$ cat config.mk
export PLATFORM = ihp-sg13g2
export DESIGN_NAME = wifi_interleaver
export DESIGN_NICKNAME = d
export VERILOG_FILES = /design/src/rtl/wifi_tx_pkg.sv /design/src/rtl/intlv_addr_gen.sv /design/src/rtl/wifi_interleaver.sv
export SDC_FILE = /design/constraint.sdc
export NUM_CORES = 1
export LEC_CHECK = 0
export ABC_AREA = 1
export BUFFER_PORTS_ARGS = -buffer_cell sg13g2_buf_2
export CAP_MARGIN = 15
export CORE_ASPECT_RATIO = 0.8
export CORE_MARGIN = 17
export CORE_UTILIZATION = 45
export DETAILED_ROUTE_END_ITERATION = 6
export PLACE_DENSITY = 0.71
export SYNTH_ARGS = -nofsm -noshare
export SYNTH_HDL_FRONTEND = slang
export SYNTH_HIERARCHICAL = 1
export SYNTH_SLANG_ARGS = --single-unit
$ cat constraint.sdc
create_clock -name Clock -period 4.8 [get_ports Clock]
set_input_delay 0.72 -clock Clock [delete_from_list [all_inputs] [get_ports Clock]]
set_output_delay 0.72 -clock Clock [all_outputs]
set_load 0.02 [all_outputs]
$ cat src/rtl/wifi_tx_pkg.sv
// Shared constants and helpers for the 802.11a transmit bit path.
package wifi_tx_pkg;

  // Coded bits per OFDM symbol for each 802.11a modulation
  localparam int N_CBPS_BPSK  = 48;
  localparam int N_CBPS_QPSK  = 96;
  localparam int N_CBPS_16QAM = 192;
  localparam int N_CBPS_64QAM = 288;

  // Coded bits per subcarrier for each modulation
  localparam int N_BPSC_BPSK  = 1;
  localparam int N_BPSC_QPSK  = 2;
  localparam int N_BPSC_16QAM = 4;
  localparam int N_BPSC_64QAM = 6;

  localparam int ADDR_W  = $clog2(N_CBPS_64QAM);
  localparam int ARITH_W = 16;

  typedef enum logic {
    BANK_EMPTY = 1'b0,
    BANK_FULL  = 1'b1
  } bank_state_e;

  function automatic int intlv_s(input int n_bpsc);
    return (n_bpsc / 2 > 1) ? n_bpsc / 2 : 1;
  endfunction

  function automatic bit intlv_legal(input int n_cbps, input int n_bpsc);
    return (n_cbps == N_CBPS_BPSK  && n_bpsc == N_BPSC_BPSK)  ||
           (n_cbps == N_CBPS_QPSK  && n_bpsc == N_BPSC_QPSK)  ||
           (n_cbps == N_CBPS_16QAM && n_bpsc == N_BPSC_16QAM) ||
           (n_cbps == N_CBPS_64QAM && n_bpsc == N_BPSC_64QAM);
  endfunction

endpackage

$ cat src/rtl/intlv_addr_gen.sv
// Combinational k -> j interleaver address map. The second (constellation)
// permutation is built only when INTLV_PERM2_EN is defined.
module intlv_addr_gen
  import wifi_tx_pkg::*;
#(
  parameter int N_CBPS = 48,
  parameter int N_BPSC = 1,
  parameter int CNT_W  = $clog2(N_CBPS)
) (
  input  logic [CNT_W-1:0] k,
  output logic [CNT_W-1:0] j
);

  if (!intlv_legal(N_CBPS, N_BPSC)) begin : g_illegal_cfg
    $error("intlv_addr_gen: unsupported N_CBPS/N_BPSC pair");
  end

  localparam logic [ARITH_W-1:0] COLS = ARITH_W'(N_CBPS / 16);

`ifdef INTLV_PERM2_EN
  localparam int S = intlv_s(N_BPSC);
  localparam logic [ARITH_W-1:0] SW = ARITH_W'(S);
  localparam logic [ARITH_W-1:0] NC = ARITH_W'(N_CBPS);
`endif

  logic [ARITH_W-1:0] k_w;
  logic [ARITH_W-1:0] i_w;

  always_comb begin
    k_w = ARITH_W'(k);
    // row/column transpose of a 16-row matrix
    i_w = COLS * ARITH_W'(k_w[3:0]) + (k_w >> 4);
`ifdef INTLV_PERM2_EN
    // rotate bits within each group of S so they alternate between MSB and LSB positions
    j = CNT_W'(SW * (i_w / SW) + ((i_w + NC - ((i_w << 4) / NC)) % SW));
`else
    j = CNT_W'(i_w);
`endif
  end

endmodule

$ cat src/rtl/wifi_interleaver.sv
// 802.11a TX block interleaver, double-buffered at 1 bit/clk.
// Define INTLV_PERM2_EN to include the second permutation (needed for 16/64-QAM).
module wifi_interleaver
  import wifi_tx_pkg::*;
#(
  parameter int N_CBPS = 48,
  parameter int N_BPSC = 1
) (
  input  logic Clock,
  input  logic Reset,
  input  logic In_Valid,
  output logic In_Ready,
  input  logic In_Bit,
  output logic Out_Valid,
  input  logic Out_Ready,
  output logic Out_Bit,
  output logic Out_Last
);

  localparam int CNT_W = $clog2(N_CBPS);
  localparam logic [CNT_W-1:0] LAST_IDX = CNT_W'(N_CBPS - 1);

  logic [CNT_W-1:0] k_reg, k_next;
  logic [CNT_W-1:0] j_reg, j_next;
  logic             wsel_reg, wsel_next;
  logic             rsel_reg, rsel_next;
  logic             out_valid_reg, out_valid_next;
  logic             out_bit_reg, out_bit_next;
  logic             out_last_reg, out_last_next;

  logic [CNT_W-1:0] wr_addr;
  logic [CNT_W-1:0] rd_addr;
  logic [CNT_W-1:0] j_inc;
  logic [1:0]       rd_data;
  logic [1:0]       bank_full;
  logic             wr_en, wr_done;
  logic             rd_xfer, rd_done, rd_start;
  logic             other_ready, chain_bit;

  intlv_addr_gen #(
    .N_CBPS (N_CBPS),
    .N_BPSC (N_BPSC),
    .CNT_W  (CNT_W)
  ) u_addr_gen (
    .k (k_reg),
    .j (wr_addr)
  );

  genvar gi;
  generate
    for (gi = 0; gi < 2; gi++) begin : g_bank
      logic        mem [N_CBPS];
      bank_state_e state_reg;

      always_ff @(posedge Clock) begin
        if (wr_en && (wsel_reg == 1'(gi))) begin
          mem[wr_addr] <= In_Bit;
        end
      end

      always_ff @(posedge Clock or negedge Reset) begin
        if (!Reset) begin
          state_reg <= BANK_EMPTY;
        end else if (wr_done && (wsel_reg == 1'(gi))) begin
          state_reg <= BANK_FULL;
        end else if (rd_done && (rsel_reg == 1'(gi))) begin
          state_reg <= BANK_EMPTY;
        end
      end

      assign rd_data[gi]   = mem[rd_addr];
      assign bank_full[gi] = (state_reg == BANK_FULL);
    end
  endgenerate

  assign In_Ready  = !bank_full[wsel_reg];
  assign wr_en     = In_Valid && In_Ready;
  assign wr_done   = wr_en && (k_reg == LAST_IDX);
  assign rd_xfer   = out_valid_reg && Out_Ready;
  assign rd_done   = rd_xfer && out_last_reg;
  assign rd_start  = !out_valid_reg && bank_full[rsel_reg];
  assign j_inc     = j_reg + 1'b1;
  assign rd_addr   = (rd_xfer && !rd_done) ? j_inc : '0;

  // The next bank may complete on the same edge as this bank drains; chaining
  // onto it then keeps Out_Valid continuous, forwarding In_Bit if it targets address 0.
  assign other_ready = bank_full[!rsel_reg] || (wr_done && (wsel_reg != rsel_reg));
  assign chain_bit   = (wr_done && (wr_addr == '0)) ? In_Bit : rd_data[!rsel_reg];

  always_comb begin
    k_next         = k_reg;
    wsel_next      = wsel_reg;
    j_next         = j_reg;
    rsel_next      = rsel_reg;
    out_valid_next = out_valid_reg;
    out_bit_next   = out_bit_reg;
    out_last_next  = out_last_reg;

    if (wr_en) begin
      if (wr_done) begin
        k_next    = '0;
        wsel_next = !wsel_reg;
      end else begin
        k_next = k_reg + 1'b1;
      end
    end

    if (rd_done) begin
      rsel_next      = !rsel_reg;
      j_next         = '0;
      out_valid_next = other_ready;
      out_bit_next   = other_ready ? chain_bit : 1'b0;
      out_last_next  = 1'b0;
    end else if (rd_xfer) begin
      j_next        = j_inc;
      out_bit_next  = rd_data[rsel_reg];
      out_last_next = (j_inc == LAST_IDX);
    end else if (rd_start) begin
      j_next         = '0;
      out_valid_next = 1'b1;
      out_bit_next   = rd_data[rsel_reg];
      out_last_next  = 1'b0;
    end
  end

  always_ff @(posedge Clock or negedge Reset) begin
    if (!Reset) begin
      k_reg         <= '0;
      j_reg         <= '0;
      wsel_reg      <= 1'b0;
      rsel_reg      <= 1'b0;
      out_valid_reg <= 1'b0;
      out_bit_reg   <= 1'b0;
      out_last_reg  <= 1'b0;
    end else begin
      k_reg         <= k_next;
      j_reg         <= j_next;
      wsel_reg      <= wsel_next;
      rsel_reg      <= rsel_next;
      out_valid_reg <= out_valid_next;
      out_bit_reg   <= out_bit_next;
      out_last_reg  <= out_last_next;
    end
  end

  assign Out_Valid = out_valid_reg;
  assign Out_Bit   = out_bit_reg;
  assign Out_Last  = out_last_reg;

endmodule

$ cat ihp-sg13g2_excerpts/config.mk
# From ihp-sg13g2/config.mk (excerpt)
# The design's config.mk overrides what is set with ?=.
export DONT_USE_CELLS += \
sg13g2_lgcp_1 \
sg13g2_sighold \
sg13g2_slgcp_1 \
sg13g2_dfrbp_2
export CORE_MARGIN ?= 17.5
export PLACE_DENSITY ?= 0.65
export MIN_ROUTING_LAYER    ?= Metal2
export MAX_ROUTING_LAYER    ?= Metal5
$ cat ihp-sg13g2_excerpts/tech.lef
# From ihp-sg13g2/lef/sg13g2_tech.lef (excerpt)
LAYER Metal2
  TYPE ROUTING ;
  DIRECTION VERTICAL ;
  PITCH 0.48 ;
  WIDTH 0.20 ;
END Metal2
LAYER Metal3
  TYPE ROUTING ;
  DIRECTION HORIZONTAL ;
  PITCH 0.42 ;
  WIDTH 0.20 ;
END Metal3
LAYER Metal4
  TYPE ROUTING ;
  DIRECTION VERTICAL ;
  PITCH 0.48 ;
  WIDTH 0.20 ;
END Metal4
LAYER Metal5
  TYPE ROUTING ;
  DIRECTION HORIZONTAL ;
  PITCH 0.42 ;
  WIDTH 0.20 ;
END Metal5
# From ihp-sg13g2/lef/sg13g2_stdcell.lef (excerpt)
SITE CoreSite
  CLASS CORE ;
  SIZE 0.48 BY 3.78 ;
END CoreSite
$ cat ihp-sg13g2_excerpts/setRC.tcl
# From ihp-sg13g2/setRC.tcl (excerpt)
# kohm/um and pF/um, for estimates until the routed wires are extracted.
set_layer_rc -layer Metal2 -resistance 2.53519E-03 -capacitance 1.69121E-04
set_layer_rc -layer Metal3 -resistance 1.54329E-03 -capacitance 1.82832E-04
set_layer_rc -layer Metal4 -resistance 6.31424E-04 -capacitance 1.66454E-04
set_layer_rc -layer Metal5 -resistance 6.84051E-04 -capacitance 8.57431E-05
set_wire_rc -signal -resistance 2.07259E-03 -capacitance 1.73072E-04
set_wire_rc -clock -resistance 2.48603E-03 -capacitance 1.44812E-04
$ cat ihp-sg13g2_excerpts/cells.lib
/* An excerpt, not the whole library; the values are those that the flow read. It holds, for a
   selection of cell families, the type with the most instances after synthesis. It also covers part
   of the worst setup path after layout. Delay tables are given for some arcs of that path. Of an
   arc's conditions, only those that set its delay on the path are kept. The other tables are
   samples, cut to their first index points. Everything else is left out. */
/* ihp-sg13g2/lib/sg13g2_stdcell_typ_1p20V_25C.lib */
library (sg13g2_stdcell_typ_1p20V_25C) {
  delay_model : table_lookup;
  capacitive_load_unit (1,pf);
  leakage_power_unit : "1pW";
  time_unit : "1ns";
  voltage_unit : "1V";
  nom_temperature : 25;
  nom_voltage : 1.2;
  operating_conditions (sg13g2_stdcell_typ_1p20V_25C) {
    process : 1;
    temperature : 25;
    voltage : 1.2;
  }
  lu_table_template (TIMING_DELAY_7x7ds1) {
    variable_1 : input_net_transition;
    variable_2 : total_output_net_capacitance;
  }
  power_lut_template (passive_POWER_7x1ds1) {
    variable_1 : input_transition_time;
  }
  cell (sg13g2_dfrbpq_1) {
    area : 48.9888;
    cell_leakage_power : 510.516;
    pin (Q) {
      direction : "output";
      function : "IQ";
    }
    pin (CLK) {
      direction : "input";
      capacitance : 0.00276968;
      internal_power () {
        rise_power (passive_POWER_7x1ds1) {
          index_1 ("0.0186, 0.0966, 0.174");
          values ( \
            "0.0110468, 0.0106605, 0.0106869" \
          );
        }
      }
    }
    pin (D) {
      direction : "input";
      capacitance : 0.00141962;
    }
    pin (RESET_B) {
      direction : "input";
      capacitance : 0.00508666;
    }
    ff (IQ,IQN) {
      clear : "RESET_B'";
      clocked_on : "CLK";
      next_state : "D";
    }
  }
  cell (sg13g2_inv_1) {
    area : 5.4432;
    cell_leakage_power : 63.0032;
    pin (Y) {
      direction : "output";
      function : "!(A)";
    }
    pin (A) {
      direction : "input";
      capacitance : 0.00286745;
    }
  }
  cell (sg13g2_nand2_1) {
    area : 7.2576;
    cell_leakage_power : 81.2456;
    pin (Y) {
      direction : "output";
      function : "!(A*B)";
    }
    pin (A) {
      direction : "input";
      capacitance : 0.00288593;
    }
    pin (B) {
      direction : "input";
      capacitance : 0.00297812;
    }
  }
  cell (sg13g2_nand2_2) {
    area : 10.8864;
    pin (Y) {
      direction : "output";
      function : "!(A*B)";
      timing () {
        related_pin : "B";
        timing_sense : negative_unate;
        timing_type : combinational;
        cell_fall (TIMING_DELAY_7x7ds1) {
          index_1 ("0.0186, 0.0966, 0.174, 0.3294, 0.6408, 1.263, 2.5074");
          index_2 ("0.001, 0.0468, 0.078, 0.1296, 0.216, 0.36, 0.6");
          values ( \
            "0.0335398, 0.133185, 0.199677, 0.309473, 0.493418, 0.799786, 1.31017", \
            "0.0573555, 0.170153, 0.237361, 0.347459, 0.53152, 0.838136, 1.34871", \
            "0.0707263, 0.201703, 0.271956, 0.383336, 0.567648, 0.874229, 1.38559", \
            "0.0874377, 0.253501, 0.332187, 0.450887, 0.638709, 0.946017, 1.45676", \
            "0.109149, 0.33448, 0.431088, 0.567201, 0.771483, 1.08904, 1.60204", \
            "0.141235, 0.454795, 0.580609, 0.752435, 0.993675, 1.34648, 1.8855", \
            "0.190172, 0.620193, 0.797667, 1.02807, 1.33693, 1.76615, 2.37824" \
          );
        }
      }
    }
    pin (A) {
      direction : "input";
      capacitance : 0.00559162;
    }
    pin (B) {
      direction : "input";
      capacitance : 0.00571313;
    }
  }
  cell (sg13g2_nor2_1) {
    area : 7.2576;
    cell_leakage_power : 82.9235;
    pin (Y) {
      direction : "output";
      function : "!(A+B)";
    }
    pin (A) {
      direction : "input";
      capacitance : 0.00304068;
    }
    pin (B) {
      direction : "input";
      capacitance : 0.00291906;
    }
  }
  cell (sg13g2_nor2b_2) {
    area : 12.7008;
    pin (Y) {
      direction : "output";
      function : "!(A+!B_N)";
      timing () {
        related_pin : "A";
        timing_sense : negative_unate;
        timing_type : combinational;
        cell_rise (TIMING_DELAY_7x7ds1) {
          index_1 ("0.0186, 0.0966, 0.174, 0.3294, 0.6408, 1.263, 2.5074");
          index_2 ("0.001, 0.0468, 0.078, 0.1296, 0.216, 0.36, 0.6");
          values ( \
            "0.0307219, 0.166918, 0.257092, 0.405377, 0.653767, 1.06762, 1.75655", \
            "0.0513053, 0.202243, 0.292557, 0.441398, 0.690123, 1.10406, 1.79484", \
            "0.0617032, 0.235822, 0.327424, 0.476224, 0.724669, 1.13937, 1.82792", \
            "0.0761514, 0.293664, 0.394833, 0.548381, 0.797729, 1.21153, 1.90119", \
            "0.0947806, 0.380969, 0.505954, 0.681406, 0.944173, 1.36145, 2.05083", \
            "0.118572, 0.500238, 0.662401, 0.883606, 1.19224, 1.64553, 2.34493", \
            "0.148311, 0.654464, 0.874507, 1.16672, 1.56439, 2.11179, 2.89584" \
          );
        }
      }
    }
    pin (A) {
      direction : "input";
      capacitance : 0.00567165;
    }
    pin (B_N) {
      direction : "input";
      capacitance : 0.00268047;
    }
  }
  cell (sg13g2_o21ai_1) {
    area : 9.072;
    cell_leakage_power : 126.64;
    pin (Y) {
      direction : "output";
      function : "!((A1+A2)*B1)";
      timing () {
        related_pin : "B1";
        timing_sense : negative_unate;
        timing_type : combinational;
        when : "(!A1 * A2)";
        cell_rise (TIMING_DELAY_7x7ds1) {
          index_1 ("0.0186, 0.0966, 0.174, 0.3294, 0.6408, 1.263, 2.5074");
          index_2 ("0.001, 0.0234, 0.039, 0.0648, 0.108, 0.18, 0.3");
          values ( \
            "0.0262113, 0.103863, 0.156151, 0.242507, 0.386914, 0.627693, 1.0289", \
            "0.049992, 0.147256, 0.200681, 0.287231, 0.43188, 0.672791, 1.0747", \
            "0.0625123, 0.18345, 0.241251, 0.329751, 0.474512, 0.715363, 1.11694", \
            "0.0802571, 0.241576, 0.311932, 0.411152, 0.56194, 0.803997, 1.20556", \
            "0.103777, 0.328262, 0.421662, 0.547293, 0.722422, 0.979961, 1.38616", \
            "0.13537, 0.446501, 0.576663, 0.744918, 0.972709, 1.28196, 1.72688", \
            "0.176977, 0.604649, 0.788552, 1.02673, 1.33513, 1.7471, 2.29607" \
          );
        }
      }
    }
    pin (A1) {
      direction : "input";
      capacitance : 0.00337155;
    }
    pin (A2) {
      direction : "input";
      capacitance : 0.0033406;
    }
    pin (B1) {
      direction : "input";
      capacitance : 0.00320963;
    }
  }
}
# --- The excerpt's cells in the synthesized netlist ---
synth_cells_by_type:
  columns: ["cell", "n", "total_area_um2"]
  rows:
  - ["nand2_1", 199, 1444.3]
  - ["o21ai_1", 124, 1124.9]
  - ["dfrbpq_1", 115, 5633.7]
  - ["inv_1", 65, 353.8]
  - ["nor2_1", 37, 268.5]
  - ["nand2_2", 18, 196.0]
  - ["nor2b_2", 4, 50.8]
  - ["types not in the excerpt (22)", 282, 2886.7]
  - ["total", 844, 11958.7]

# --- Cell delays on the worst setup path of the routed design ---
# Loads are pin plus wire capacitance. Wire resistance can move a delay away from a plain table lookup.
layout_launch:
  path_type: "input to register"
  port_arrival_ns: 0.7200
layout_path_arcs:
  columns: ["cell", "arc", "edge_in_out", "input_wire_delay_ns", "in_slew_ns", "fanout", "output_load_pF", "cell_delay_ns"]
  rows:
  - ["buf_2", "A -> X", "rise -> rise", 0.0000, 0.0001, 1, 0.0065, 0.0556]
  - ["nand2_2", "B -> Y", "rise -> fall", 0.0000, 0.0242, 3, 0.0143, 0.0643]
  - ["nor2_2", "B -> Y", "fall -> rise", 0.0001, 0.0618, 3, 0.0132, 0.0834]
  - ["nand2_1", "A -> Y", "rise -> fall", 0.0001, 0.0754, 1, 0.0065, 0.0731]
  - ["nor2b_2", "A -> Y", "fall -> rise", 0.0001, 0.0562, 7, 0.0384, 0.1568]
  - ["buf_1", "A -> X", "rise -> rise", 0.0016, 0.1746, 5, 0.0194, 0.1588]
  - ["buf_1", "A -> X", "rise -> rise", 0.0001, 0.0883, 6, 0.0253, 0.1507]
  - ["buf_1", "A -> X", "rise -> rise", 0.0002, 0.1093, 7, 0.0296, 0.1699]
  - ["buf_1", "A -> X", "rise -> rise", 0.0004, 0.1267, 5, 0.0249, 0.1616]
  - ["buf_1", "A -> X", "rise -> rise", 0.0003, 0.1080, 8, 0.0343, 0.1825]
  - ["a21oi_1", "A1 -> Y", "rise -> fall", 0.0004, 0.1455, 1, 0.0042, 0.0974]
  - ["o21ai_1", "B1 -> Y", "fall -> rise", 0.0000, 0.0659, 1, 0.0044, 0.0540]
  - ["nand3_1", "A -> Y", "rise -> fall", 0.0000, 0.0895, 1, 0.0041, 0.0876]
  - ["nand3_1", "A -> Y", "fall -> rise", 0.0000, 0.0704, 1, 0.0043, 0.0525]
  - ["nand3_1", "C -> Y", "rise -> fall", 0.0000, 0.0646, 2, 0.0092, 0.1234]
  - ["nand3_1", "C -> Y", "fall -> rise", 0.0000, 0.1324, 1, 0.0071, 0.0934]
  - ["nand2_2", "B -> Y", "rise -> fall", 0.0001, 0.0675, 1, 0.0062, 0.0607]
  - ["nand2_2", "A -> Y", "fall -> rise", 0.0000, 0.0372, 1, 0.0077, 0.0354]
  - ["nand2_2", "A -> Y", "rise -> fall", 0.0001, 0.0361, 1, 0.0085, 0.0496]
  - ["a21oi_2", "A1 -> Y", "fall -> rise", 0.0001, 0.0407, 1, 0.0029, 0.0555]
layout_capture:
  t_arrival_ns: 2.6902
  t_required_ns: 5.0455
  slack_ns: 2.3553

==> impl_metrics.py <==
metrics = {
    "status": {
        "status": "complete, but fails checks",
        "violations": "max-fanout violations",
    },
    "logic_synthesis": {
        "syn_inst": 844,
        "yosysTopAreaCell": "dfrbpq_1",
        "synthTopCellsByArea": "dfrbpq_1 (47%), nand2_1 (12%), nand3_1 (10%), o21ai_1 (9.4%), inv_1 (3.0%)",
        "synth_cell_types": 29,
        "synth.cell_area_um2": 12000,
        "syn_avg_cell_area_um2": 14.2,
        "synth_seq_cells": 115,
        "ys_seq_area_frac": 0.471,
        "synth_top_area_frac": 0.471,
        "synth-warning-count": 4,
    },
    "pwr": {
        "ir_drop_mv": 11.1,
        "powerDensity_nw_per_um2": 223,
        "power_leakage_nw": 814,
        "total_power_mw": 3.15,
    },
    "cells_and_area": {
        "syn2layout_area_growth_pct": 18.2,
        "stdcell_count": 1025,
        "layout-drive-gt1-share": 0.0937,
        "final_common_cell": "nand2_1",
        "nets": 1019,
        "nFillCells": 1511,
        "final_cell_mix": "nand2_1 (199), nand3_1 (134), o21ai_1 (124)",
        "antennaDiodeCount": 0,
        "final_core_util": 0.541,
        "fin_area_um2": 14100,
        "largest_reg_flops": 96,
    },
    "setup_path": {
        "rrSetupSlack_ns": 2.46,
        "worstPathRequired_ns": 5.05,
        "setup.worst_path.start": "Out_Ready",
        "rr_worst_depth": 17,
        "critPathSlowestCell": "buf_1",
        "worstReg2RegEnd": "Out_Bit",
        "critPathKind": "in -> reg",
        "cp-endpoint": "Out_Bit",
        "r2r-start": "k_reg[1]",
        "slowest_delay_ns": 0.18,
        "critPathLaunchType": "input pin",
        "crit_top_cell": "buf_1",
        "crit_path_cell_trace": "buf_2 > nand2_2 > nor2_2 > nand2_1 > nor2b_2 > buf_1 > buf_1 > buf_1 > buf_1 > buf_1 > a21oi_1 > o21ai_1 > nand3_1 > nand3_1 > nand3_1 > nand3_1 > nand2_2 > nand2_2 > nand2_2 > a21oi_2",
        "critPathCaptureType": "flip-flop",
        "cp_max_fo": 8,
        "cp.arrival_ns": 2.69,
    },
    "floorplanning": {
        "rows": 38,
        "n_tap_cell": 0,
        "die_h_um": 180,
        "io-pin-count": 9,
        "die_w_um": 216,
        "fp.coreArea_um2": 26100,
        "die_area_um2": 38900,
        "initial_utilization": 0.458,
    },
    "cts": {
        "clk_pin_slew_ns": 0.02,
        "cts_root_buf": "buf_8",
        "clock_latency_ns": 0.37,
        "h-tree-depth": 5,
        "clock-sinks": 115,
        "cts_tree": "built",
        "clk_path_buf_depth": 3,
        "cts_buffers": 49,
        "cts_setup_buffers": 0,
        "ctsHoldBuffers": 0,
        "cts_resized": 0,
    },
    "sta": {
        "setup_slack_ns": 2.36,
        "setup_total_negative_slack_ns": 0,
        "max_freq_mhz": 409,
        "relSlewSlack": 0.749,
        "holdWs_ns": 0.289,
        "hold_viol_final": 0,
        "max_slew.worst_pin.slew_ns": 0.629,
        "finClkSkew_ns": 0.00699,
        "slew_violations": 0,
        "finalSetupViolations": 0,
        "drv_fanout": 1,
        "finalCriticalPeriod_ns": 2.44,
        "grt_setup_unrepaired": "no",
        "period_share": 0.509,
    },
    "routing": {
        "metal2Wirelength_um": 11500,
        "drt_iter0_markers": 282,
        "highest_layer": "Metal4",
        "wirelength_um": 23900,
        "wl_metal3_um": 11800,
        "wire_per_inst_um": 23.3,
        "vias": 5921,
        "drtAntennaViolNets": 0,
        "drc_errors": 0,
        "vias_per_cell": 5.78,
        "wl_metal4_um": 664,
        "first_pass_iters": 4,
    },
    "global_route": {
        "grt_pass1_vias": 5781,
        "track_usage": 0.0836,
        "grt_max_degree": 17,
        "antenna_found_initial": 0,
        "grt_pass1_wl_um": 37200,
        "overflow": 0,
    },
    "min_path": {
        "hp-class": "reg -> reg",
    },
    "job": {
        "cap_violations": 0,
    },
    "placed_design": {
        "io_buffers": 8,
        "gp_congestion": 0.436,
        "placed_cell_area_um2": 12600,
        "numPlacedInstances": 963,
        "dpl.hpwl_um": 17600,
        "dp_slack_ns": 2.05,
    },
}
[Yosys cell counts (all sizes together)]
library cell,n
nand2,217
tiehi,1
nor3,16
inv,70
o21ai,124
a22oi,1
nand3,134
buf,45
nand3b,2
nand2b,28
xor2,8
xnor2,5
nor4,1
dfrbpq,115
nor2,41
a21oi,29
nor2b,7
[worst min-delay path by stage]
stage	startpoint	end	slack (ns)	cells past startpoint
CTS	g_bank[0].mem[46]	g_bank[0].mem[46]	0.29	2
detailed placement	g_bank[0].mem[46]	g_bank[0].mem[46]	0.28	2
global placement	g_bank[0].mem[46]	g_bank[0].mem[46]	0.28	2
floorplan	g_bank[0].mem[24]	g_bank[0].mem[24]	0.27	2
finish	g_bank[0].mem[34]	g_bank[0].mem[34]	0.29	2
global route	g_bank[1].mem[34]	g_bank[1].mem[34]	0.30	2
[cell families (layout without fill, tap and decap cells)]
family | count (synthesis) | in the layout | share of synthesized area
simple gates | 446 | 446 | 0.311
compound gates | 154 | 154 | 0.118
other cells | 1 | 96 | 0.000607
xor+xnor | 13 | 13 | 0.0158
buf+inv | 115 | 201 | 0.0834
flops | 115 | 115 | 0.471
[worst max-delay path: cells and delay by family]
family / cells / cell delay, ns
AND/OR/NAND/NOR: 11 / 0.87
AO/OA/AOI/OAI: 3 / 0.21
buffers and inverters: 6 / 0.88
[routing by layer]
layer | track usage | vias up
Metal5 | 0 | -
Metal4 | 0 | 0
Metal3 | 0.145 | 119
Metal2 | 0.195 | 2683
Metal1 | - | 3119
[final cells by class]
cell class	instances	area, µm²	share of cell area
clock buffer	49	1500	0.106
tie	96	697	0.0493
inverter	70	397	0.0281
timing repair buffer	69	515	0.0364
sequential	115	5630	0.398
multi-input combinational	613	5320	0.376
clock inverter	13	70.8	0.00501
[report_power, final]
group          switching, mW  total (mW)  internal, mW
Sequential            0.0143        1.34          1.33
Clock                  0.396        1.39         0.994
Combinational          0.297       0.422         0.126
Total                  0.706        3.15          2.45
Power figures use the tool's default switching activity.
